[src/rtl/inport_ctrl.sv]
// Input-port front end of the mesh router: flit FIFO, XY route of the head flit,
// wormhole request hold toward the output controllers and a registered crossbar feed.
module inport_ctrl #(
  parameter int DEPTH = 4,
  parameter int DATAW = 34,
  parameter int XW    = 2,
  parameter int YW    = 2,
  parameter int MYX   = 0,
  parameter int MYY   = 0
) (
  input  logic             clk,
  input  logic             rst_,
  input  logic [DATAW-1:0] in_data,
  input  logic             in_valid,
  output logic             in_ready,
  output logic [2:0]       port,
  output logic             req,
  input  logic             grt,
  output logic [DATAW-1:0] out_data,
  output logic             out_valid,
  output logic             err,
  output logic             dbg_state
);

  localparam int AW = $clog2(DEPTH);
  localparam logic [AW:0]   FULL = (AW+1)'(DEPTH);
  localparam logic [XW-1:0] MY_X = MYX[XW-1:0];
  localparam logic [YW-1:0] MY_Y = MYY[YW-1:0];

  typedef enum logic {IDLE, ACTIVE} state_e;

  logic [DATAW-1:0] mem_q [DEPTH];
  logic [AW-1:0]    wr_ptr_q, rd_ptr_q;
  logic [AW:0]      count_q, count_d;
  state_e           state_q, state_d;
  logic [2:0]       port_q, port_d;
  logic [DATAW-1:0] out_data_q, out_data_d;
  logic             out_valid_q, out_valid_d;
  logic             err_q, err_d;

  logic             push, pop, empty;
  logic [DATAW-1:0] front;
  logic             front_is_head, front_is_last;
  logic [XW-1:0]    dx;
  logic [YW-1:0]    dy;
  logic [2:0]       route;

  // Handshake: a flit transfers on any clock edge where in_valid & in_ready are both 1;
  // in_ready comes only from the registered count, so a full FIFO refuses even if popping.
  assign in_ready = ~rst_ & (count_q != FULL);
  assign push     = in_valid & in_ready;
  assign empty    = (count_q == '0);

  assign front         = mem_q[rd_ptr_q];
  assign front_is_head = front[DATAW-2];   // types 01 and 11 open a packet
  assign front_is_last = front[DATAW-1];   // types 10 and 11 close a packet
  assign dx            = front[XW+YW-1:YW];
  assign dy            = front[YW-1:0];

  always_comb begin
    route = 3'd0;
    if (dx > MY_X)      route = 3'd2;
    else if (dx < MY_X) route = 3'd4;
    else if (dy > MY_Y) route = 3'd3;
    else if (dy < MY_Y) route = 3'd1;
  end

  always_comb begin
    state_d     = state_q;
    port_d      = port_q;
    out_data_d  = out_data_q;
    out_valid_d = 1'b0;
    err_d       = 1'b0;
    pop         = 1'b0;
    case (state_q)
      IDLE: begin
        if (!empty) begin
          if (front_is_head) begin
            port_d  = route;
            state_d = ACTIVE;
          end else begin
            pop   = 1'b1;
            err_d = 1'b1;
          end
        end
      end
      ACTIVE: begin
        // Request stays up across upstream bubbles so the output stays locked to this packet.
        if (grt && !empty) begin
          pop         = 1'b1;
          out_data_d  = front;
          out_valid_d = 1'b1;
          if (front_is_last) state_d = IDLE;
        end
      end
      default: state_d = IDLE;
    endcase
  end

  always_comb begin
    count_d = count_q;
    case ({push, pop})
      2'b10:   count_d = count_q + (AW+1)'(1);
      2'b01:   count_d = count_q - (AW+1)'(1);
      default: count_d = count_q;
    endcase
  end

  always_ff @(posedge clk) begin
    if (push) mem_q[wr_ptr_q] <= in_data;
  end

  always_ff @(posedge clk) begin
    if (rst_) begin
      wr_ptr_q    <= '0;
      rd_ptr_q    <= '0;
      count_q     <= '0;
      state_q     <= IDLE;
      port_q      <= 3'd0;
      out_data_q  <= '0;
      out_valid_q <= 1'b0;
      err_q       <= 1'b0;
    end else begin
      if (push) wr_ptr_q <= wr_ptr_q + AW'(1);
      if (pop)  rd_ptr_q <= rd_ptr_q + AW'(1);
      count_q     <= count_d;
      state_q     <= state_d;
      port_q      <= port_d;
      out_data_q  <= out_data_d;
      out_valid_q <= out_valid_d;
      err_q       <= err_d;
    end
  end

  assign port      = port_q;
  assign req       = (state_q == ACTIVE);
  assign out_data  = out_data_q;
  assign out_valid = out_valid_q;
  assign err       = err_q;
  assign dbg_state = (state_q == ACTIVE);

endmodule

[config.mk]
export PLATFORM = asap7
export DESIGN_NAME = inport_ctrl
export DESIGN_NICKNAME = d
export VERILOG_FILES = /design/src/rtl/inport_ctrl.sv
export SDC_FILE = /design/constraint.sdc
export NUM_CORES = 1
export LEC_CHECK = 0
export CORE_MARGIN = 1.2
export CORE_UTILIZATION = 55
export CORNER = BC
export CTS_CLUSTER_SIZE = 24
export DETAILED_ROUTE_END_ITERATION = 16
export DONT_BUFFER_PORTS = 1
export PLACE_DENSITY = 0.78
export RECOVER_POWER = 50
export SETUP_SLACK_MARGIN = 5.0
export SYNTH_ARGS = -nofsm -noshare
export SYNTH_HDL_FRONTEND = slang
export SYNTH_SLANG_ARGS = --single-unit
[constraint.sdc]
# times in ps, capacitances in fF
create_clock -name clk -period 317 [get_ports clk]
set_input_delay 47.55 -clock clk [delete_from_list [all_inputs] [get_ports clk]]
set_output_delay 47.55 -clock clk [all_outputs]
set_load 2 [all_outputs]
==> flow_summary.json, run 1 <==
{
  "cts_made_buffers": 17,
  "syn-num-nets": 941,
  "die_w_um": 17.0,
  "min_delay_path_depth": 2,
  "fp.coreArea_um2": 208,
  "path_clk_slew_ps": 14,
  "diodes": 0,
  "multiInputGateArea_um2": 50.9,
  "netlist_area_um2": 117,
  "drt_iter0_markers": 175,
  "power_frac_seq_pct": 45.9,
  "finalNetCount": 969,
  "leakagePower_nw": 77.2,
  "dpl.hpwl_um": 1250,
  "report.final.slew_viol_count": 0,
  "via_per_inst": 6.94,
  "power_frac_comb_pct": 26.0,
  "postRouteAntennaNets": 0,
  "grt_setup_unrepaired": "no",
  "cp.required_ps": 377,
  "grt-ovfl-total": 0,
  "cts_root_buf": "BUFx4",
  "hold_buffers": 48,
  "drive_gt1_share_pct": 27.1,
  "cts.sinks": 184,
  "gr-usage-all-layers_pct": 8.30,
  "start_kind": "register",
  "swShare_pct": 27.2,
  "drc": 0,
  "synthDominantCellAreaShare_pct": 45.8,
  "fin_area_um2": 126,
  "path_max_fanout": 22,
  "io_pins": 80,
  "yosysMostFrequentCell": "DFFHQNx1",
  "die-area_um2": 289,
  "grt_max_degree": 69,
  "hold_slack_ps": 1.88,
  "initial_core_util_pct": 56.4,
  "grt_pass1_wl_um": 3120,
  "seqCellArea_um2": 53.7,
  "skew_ps": 8.98,
  "gp_congestion": 0.525,
  "htree_levels": 4,
  "area_growth_pct": 7.04,
  "intPower_mw": 2.21,
  "die_height_um": 17.0,
  "hold_viol_final": 0,
  "yosys.cell_types.count": 29,
  "cts_tree": "done",
  "yosys-top-cells-count": "DFFHQNx1, NOR2x1, INVx1, AO21x1, OA211x2",
  "postSynth.asyncResetShare_pct": 0,
  "drt_first_pass_iters": 3,
  "p_total_mw": 3.03,
  "finalSetupViolCount": 0,
  "seq_area_frac_synth_pct": 45.8,
  "wl_per_cell_um": 1.84,
  "p_clk_share_pct": 28.1,
  "cts_resized": 0,
  "crit_type": "register to register",
  "synthFlopType": "DFFHQNx1",
  "cap_violations": 0,
  "routed_wl_um": 1930,
  "first_global_vias": 6563,
  "synth_cells": 903,
  "status": "complete, no violations",
  "critPathArrivalTime_ps": 332,
  "switchingPower_uw": 824,
  "clk_path_buf_depth": 2,
  "worstMarginPinSlew_ps": 139,
  "ys_warn_count": 1,
  "syn_avg_cell_area_um2": 0.130,
  "post_dp_cell_area_um2": 115,
  "peakVddDrop_v": 0.00845,
  "rows": 53,
  "cts_setup_buffers": 0,
  "reg2regPathDepth": 8,
  "route.vias.total": 7292,
  "clk_latency_ps": 66,
  "portBuffers": 0,
  "ys_seq_elements": 184,
  "p_per_area_nw_per_um2": 24200,
  "synthTopCellsByArea": "DFFHQNx1, NOR2x1, OA211x2, AO21x1, NAND2x1",
  "hold_class": "input pin to register",
  "critical_path.endpoint_type": "register",
  "finalCritPeriodShare_pct": 85.8,
  "fillerInstances": 1061,
  "slew_headroom_pct": 56.4,
  "min_period_ps": 272,
  "yosys.area.top_type": "DFFHQNx1",
  "fmax_ghz": 3.67,
  "tns_ps": 0
}
-- power groups by stage --
stage | Combinational (mW) | Sequential, mW | Clock [mW]
CTS | 0.785 | 1.39 | 0.856
finish | 0.787 | 1.39 | 0.851
floorplan | 0.726 | 1.41 | 0
detailed placement | 0.753 | 1.42 | 0
global placement | 0.744 | 1.42 | 0
global route | 0.831 | 1.40 | 0.882
-- through the flow --
stage / utilization (%) / worst slack, ps / instances
CTS: 60.0 / 83.7 / 1038
detailed placement: 55.3 / 71.1 / 958
global placement: 55.3 / 73.7 / 958
floorplan: - / 119 / 903
global route: 60.4 / 36.5 / 1050
finish: 60.4 / 44.9 / 1050
-- critical path, cell delays in order, from the launching register on --
cell	delay (ps)
DFFHQNx1	47
NAND2x2	13
OA21x2	21
AND2x2	28
AND3x1	65
BUFx6f	35
NOR2x1	11
AO21x1	16
BUFx2	13
-- flip-flops by register name, summed over array words and instances (netlist names), named ones only --
register,cells
port,2
wr_ptr_q,2
count_q,3
mem_q,136
out_valid,1
err,1
rd_ptr_q,2
out_data,34
dbg_state,1
-- area by class of cell --
| cell class | instances | share of cell area, % |
|---|---|---|
| clock buffer | 28 | 4.65 |
| multi-input combinational | 533 | 40.5 |
| sequential | 184 | 42.8 |
| tie | 1 | 0.0348 |
| clock inverter | 4 | 0.476 |
| inverter | 118 | 4.15 |
| tap | 106 | 2.46 |
| timing repair buffer | 76 | 4.95 |
-- kinds of logic (layout without fill, tap and decap cells) --
family / after synthesis / after routing / synth area share (%)
AO/OA/AOI/OAI: 252 / 252 / 21.9
other: 1 / 1 / 0.0373
flip-flops: 184 / 184 / 45.8
buffers and inverters: 185 / 226 / 10.8
XOR/XNOR: 5 / 5 / 0.684
AND/OR/NAND/NOR: 276 / 276 / 20.8
-- final timing paths --
check	startpoint	to	slack, ps
hold reg to reg	rd_ptr_q[0]$_SDFFE_PP0P_	register	44
setup reg to reg	count_q[1]$_SDFFE_PP0P_	mem_q[1][28]$_DFFE_PP_	45
hold / removal	in_data[5]	mem_q[2][5]$_DFFE_PP_	2
setup / recovery	count_q[1]$_SDFFE_PP0P_	mem_q[1][28]$_DFFE_PP_	45
-- cell usage in the layout (no fill, tap or decap), types with 3 or more instances in the layout --
master      n
AO21x2     21
AO21x1    116
AND2x2      5
NOR2x1    143
OA21x2      7
BUFx2      63
AND4x1      3
OR3x1      38
BUFx3       6
DFFHQNx1  183
AND3x1      9
BUFx12      5
NAND2x1    73
INVx1     117
XNOR2x2     4
BUFx10     16
BUFx4f      3
BUFx6f      8
OA211x2   104
-- metal layers --
metal | up-vias | part of all wire, % | global-route usage [%] | wire length [µm]
M1 | 3003 | - | - | -
M2 | 3895 | 42 | 19.9 | 803
M3 | 345 | 45 | 15.8 | 877
M4 | 49 | 11 | 3.23 | 207
M5 | 0 | 2.1 | 1.69 | 41
M6 | 0 | 0 | 0 | 0
M7 | - | 0 | 0 | 0
(Power assumes the default switching activity.)
==> run 2, diff against run 1 <==
--- a/config.mk
+++ b/config.mk
@@ -11,7 +11,7 @@
 export CTS_CLUSTER_SIZE = 24
 export DETAILED_ROUTE_END_ITERATION = 16
 export DONT_BUFFER_PORTS = 1
-export PLACE_DENSITY = 0.78
+export PLACE_DENSITY = 0.81
 export RECOVER_POWER = 50
 export SETUP_SLACK_MARGIN = 5.0
 export SYNTH_ARGS = -nofsm -noshare
==> constraint.sdc (replaced) <==
# times in ps, capacitances in fF
create_clock -name clk -period 240 [get_ports clk]
set_input_delay 36 -clock clk [delete_from_list [all_inputs] [get_ports clk]]
set_output_delay 36 -clock clk [all_outputs]
set_load 2 [all_outputs]
==> run 2 against run 1 <==
Clock power is 25% higher. First-iteration DRC count stayed put. Routed wire length is 3.7% higher. Register-to-register slack worse by 35 ps. Count of clock-buffer cells in the layout is 4 lower. Utilization is 2.0 points higher. Maximum frequency is 18% higher. Global-route usage is 0.40 points higher. Final cell count is 5.2% higher. Non-clock buffer count is 57 higher. Sequential share of layout area is 1.4 points lower. Die area stayed put. Critical path type unchanged. Largest cell class unchanged. Highest routed layer unchanged.
==> flow_summary.json, run 2 (synthesis results as in run 1) <==
{
  "critPathArrivalTime_ps": 287,
  "grt_pass1_wl_um": 3300,
  "start_kind": "register",
  "die_height_um": 17.0,
  "p_clk_share_pct": 26.4,
  "first_global_vias": 7216,
  "fmax_ghz": 4.35,
  "cts_root_buf": "BUFx4",
  "fp.coreArea_um2": 208,
  "final_cell_mix": "DFFHQNx1, NOR2x1, INVx1, AO21x1, BUFx2",
  "finalNetCount": 1026,
  "finalCritPeriodShare_pct": 95.9,
  "dpl.hpwl_um": 1310,
  "cts_setup_buffers": 0,
  "skew_ps": 3.97,
  "critPathCapture": "mem_q[3][19]$_DFFE_PP_",
  "die-area_um2": 289,
  "rows": 53,
  "status": "complete, no violations",
  "drc": 0,
  "drt_first_pass_iters": 6,
  "power_frac_comb_pct": 27.7,
  "cts_tree": "done",
  "swShare_pct": 27.8,
  "final_common_cell": "DFFHQNx1",
  "gp_congestion": 0.529,
  "cap_violations": 0,
  "hold_class": "input pin to register",
  "grt_setup_unrepaired": "no",
  "portBuffers": 0,
  "area_growth_pct": 10.6,
  "p_per_area_nw_per_um2": 31000,
  "htree_levels": 4,
  "crit_type": "register to register",
  "grt_max_degree": 49,
  "via_per_inst": 6.87,
  "path_max_fanout": 48,
  "largest_register": "mem_q",
  "reg2regPathDepth": 8,
  "hold_viol_final": 0,
  "rr_startpoint": "count_q[0]$_SDFFE_PP0P_",
  "p_total_mw": 4.02,
  "io_pins": 80,
  "die_w_um": 17.0,
  "hold_slack_ps": 1.87,
  "crit_start": "count_q[0]$_SDFFE_PP0P_",
  "cts_made_buffers": 17,
  "gr-usage-all-layers_pct": 8.69,
  "diodes": 0,
  "leakagePower_nw": 80.9,
  "initial_core_util_pct": 56.4,
  "drt_iter0_markers": 175,
  "path_clk_slew_ps": 14,
  "reg2reg_slack_ps": 10,
  "min_period_ps": 230,
  "routed_wl_um": 2000,
  "postRouteAntennaNets": 0,
  "cp.required_ps": 296,
  "tns_ps": 0,
  "final_util_pct": 62.4,
  "grt-ovfl-total": 0,
  "critical_path.endpoint_type": "register",
  "cts.sinks": 184,
  "clk_path_buf_depth": 2,
  "clk_latency_ps": 62,
  "worstMarginPinSlew_ps": 94.3,
  "drive_gt1_share_pct": 31.3,
  "largest_register_ffs": 136,
  "intPower_mw": 2.90,
  "slew_headroom_pct": 70.5,
  "report.final.slew_viol_count": 0,
  "r2r-end": "mem_q[3][19]$_DFFE_PP_",
  "peakVddDrop_v": 0.0105,
  "switchingPower_mw": 1.12,
  "power_frac_seq_pct": 45.9,
  "route.vias.total": 7587,
  "wl_per_cell_um": 1.81,
  "finalSetupViolCount": 0
}
==> run 2: cell count changes in the layout (fill, tap and decap cells not counted), sizes merged <==
cell / previous run / this run
INV: 121 / 123
BUF: 104 / 157
==> run 2: metal layers <==
| layer | wire length, µm | GRT usage [%] |
|---|---|---|
| M5 | 44 | 1.99 |
| M6 | 0 | 0 |
| M3 | 944 | 17.0 |
| M4 | 198 | 2.51 |
| M2 | 813 | 21.0 |
| M7 | 0 | 0 |
==> run 2: worst min path at each step <==
stage | startpoint | to | cells past startpoint
5_1_grt | in_data[18] | mem_q[3][18]$_DFFE_PP_ | 3
6_report | in_data[30] | mem_q[0][30]$_DFFE_PP_ | 3
3_3_place_gp | rst_ | out_valid$_SDFF_PP0_ | 1
3_5_place_dp | rst_ | out_valid$_SDFF_PP0_ | 1
4_1_cts | in_data[31] | mem_q[3][31]$_DFFE_PP_ | 3
2_1_floorplan | rst_ | out_valid$_SDFF_PP0_ | 1
==> run 2: power groups by stage <==
stage / Combinational, mW / Sequential (mW) / Clock [mW]
2_1_floorplan: 0.959 / 1.86 / 0
6_report: 1.11 / 1.84 / 1.06
5_1_grt: 1.17 / 1.86 / 1.10
4_1_cts: 1.11 / 1.84 / 1.07
3_5_place_dp: 1.01 / 1.88 / 0
3_3_place_gp: 0.993 / 1.88 / 0
==> run 2: what timing repair did <==
| item | CTS | global route |
|---|---|---|
| resized for setup | 0 | 0 |
| hold endpoints to repair | 138 | 5 |
| hold buffers | 106 | 4 |
==> run 2: layout make-up <==
type	instances	area [µm²]
clock buffers	24	5.18
well taps	106	3.09
tie cells	1	0.0437
inverters	118	5.21
repair buffers	133	10.7
fillers	1028	78.2
multi-input cells	533	50.9
flip-flops and latches	184	53.7
clock inverters	6	0.773
==> run 2: critical path: stages (launching register included) <==
cell and delay (ps):
DFFHQNx1 46, NAND2x2 15, OA21x2 22, AND2x4 21
AND3x2 24, BUFx6f 29, NOR2x1 14, AO21x1 17
BUFx2 13
==> run 2: through the flow <==
stage | worst slack, ps | instances | instance area, µm²
final | 9.90 | 1105 | 130
after global placement | 32.1 | 965 | 116
after global routing | 6.22 | 1105 | 130
after floorplan | 42.3 | 903 | 117
after detailed placement | 32.1 | 965 | 116
after CTS | 20.0 | 1101 | 130
==> run 3, diff against run 2 <==
--- a/config.mk
+++ b/config.mk
@@ -8,6 +8,7 @@
 export CORE_MARGIN = 1.2
 export CORE_UTILIZATION = 55
 export CORNER = BC
+export CTS_BUF_LIST = BUFx16f_ASAP7_75t_R
 export CTS_CLUSTER_SIZE = 24
 export DETAILED_ROUTE_END_ITERATION = 16
 export DONT_BUFFER_PORTS = 1
==> run 3 against run 2 <==
Clock skew rose by 1.0 ps. Critical endpoint unchanged. First-iteration DRC count fell by 9.1%. Design area fell by 3.2%. Clock power rose by 16%. Utilization fell by 2.0 points. Maximum frequency rose by 2.4%. Sequential power barely moved.
==> flow_summary.json, run 3 (synthesis results as in run 1) <==
{
  "clk_latency_ps": 46,
  "die_w_um": 17.0,
  "path_max_fanout": 48,
  "hold_viol_final": 0,
  "final_common_cell": "DFFHQNx1",
  "cts.sinks": 184,
  "rows": 53,
  "area_growth_pct": 7.00,
  "first_global_vias": 6743,
  "finalCritPeriodShare_pct": 93.7,
  "cts_tree": "done",
  "p_clk_share_pct": 30.0,
  "cts_setup_buffers": 0,
  "drt_first_pass_iters": 4,
  "path_buf_inv": 1,
  "initial_core_util_pct": 56.4,
  "drive_gt1_share_pct": 25.8,
  "clk_path_buf_depth": 2,
  "critical_path.endpoint_type": "register",
  "wl_per_cell_um": 1.90,
  "cpMaxStageDelayCell": "DFFHQNx1",
  "largest_register": "mem_q",
  "fin_area_um2": 125,
  "post_dp_cell_area_um2": 116,
  "gr-usage-all-layers_pct": 8.47,
  "gp_congestion": 0.529,
  "start_kind": "register",
  "path_clk_slew_ps": 13,
  "slew_headroom_pct": 70.9,
  "die_height_um": 17.0,
  "postRouteAntennaNets": 0,
  "cts_resized": 0,
  "grt_max_degree": 49,
  "fmax_ghz": 4.45,
  "min_period_ps": 225,
  "fp.coreArea_um2": 208,
  "via_per_inst": 7.08,
  "final_cell_mix": "DFFHQNx1, NOR2x1, INVx1, AO21x1, OA211x2",
  "final_util_pct": 60.4,
  "grt-ovfl-total": 0,
  "report.final.slew_viol_count": 0,
  "power_frac_seq_pct": 44.9,
  "tns_ps": 0,
  "crit_type": "register to register",
  "diodes": 0,
  "dpl.hpwl_um": 1310,
  "switchingPower_mw": 1.15,
  "die-area_um2": 289,
  "critPathArrivalTime_ps": 264,
  "peakVddDrop_v": 0.0108,
  "portBuffers": 0,
  "drc": 0,
  "power_frac_comb_pct": 25.1,
  "slowest_delay_ps": 45,
  "critical-path-top-delay-family": "simple AND/OR/NAND/NOR gates",
  "p_per_area_nw_per_um2": 32800,
  "largest_register_ffs": 136,
  "grt_pass1_wl_um": 3200,
  "cp.required_ps": 280,
  "cts_made_buffers": 17,
  "io_pins": 80,
  "drt_iter0_markers": 159,
  "finalNetCount": 952,
  "leakagePower_nw": 78.6,
  "intPower_mw": 2.96,
  "cts_root_buf": "BUFx16f",
  "skew_ps": 4.98,
  "grt_setup_unrepaired": "no",
  "htree_levels": 4,
  "finalSetupViolCount": 0,
  "status": "complete, no violations",
  "path_cells": "NAND2x2 -> OA21x2 -> AND2x2 -> AND3x2 -> BUFx6f -> NOR2x1 -> AO21x1",
  "route.vias.total": 7302,
  "cap_violations": 0,
  "hold_slack_ps": 4.63,
  "swShare_pct": 27.9,
  "worstMarginPinSlew_ps": 93.2,
  "routed_wl_um": 1950,
  "hold_class": "input pin to register"
}
-- run 3: final cells by class --
cell class | count | area (µm²)
Tap cell | 106 | 3.09
Clock inverter | 11 | 1.06
Multi-Input combinational cell | 533 | 50.9
Fill cell | 1035 | 82.4
Sequential cell | 184 | 53.7
Clock buffer | 19 | 6.09
Inverter | 118 | 5.21
Tie cell | 1 | 0.0437
Timing Repair Buffer | 59 | 5.41
-- run 3: per-layer routing --
| metal | part of all wire (%) | track usage, % | routed length, µm |
|---|---|---|---|
| M5 | 2.7 | 2.08 | 52 |
| M2 | 42 | 20.7 | 820 |
| M6 | 0 | 0 | 0 |
| M7 | 0 | 0 | 0 |
| M4 | 9.3 | 2.69 | 182 |
| M3 | 46 | 16.1 | 898 |
-- run 3: power by group through the flow --
stage,Combinational [mW],Sequential [mW],Clock (mW)
final,1.03,1.85,1.23
after global routing,1.09,1.86,1.27
after CTS,1.04,1.85,1.24
after detailed placement,1.01,1.88,0
after global placement,0.993,1.88,0
after floorplan,0.959,1.86,0
-- run 3: repair_timing --
action / in CTS / in global routing
endpoints found under the setup margin: 0 / 0
hold endpoints to repair: 138 / 0
hold buffers: 36 / 0
-- run 3: metrics by stage --
step	instances	setup slack, ps	total power [mW]
global placement	965	32.1	2.87
floorplan	903	42.3	2.82
global route	1031	16.0	4.23
detailed placement	965	32.1	2.89
finish	1031	15.2	4.11
CTS	1031	33.8	4.12
-- run 3: final timing paths --
kind	startpoint	endpoint	slack, ps	cells past startpoint
worst min-delay path	in_data[30]	mem_q[0][30]$_DFFE_PP_	5	2
worst min register to register	rd_ptr_q[0]$_SDFFE_PP0P_	register	46	2
worst max register to register	count_q[0]$_SDFFE_PP0P_	mem_q[3][19]$_DFFE_PP_	15	7
worst max-delay path	count_q[0]$_SDFFE_PP0P_	mem_q[3][19]$_DFFE_PP_	15	7
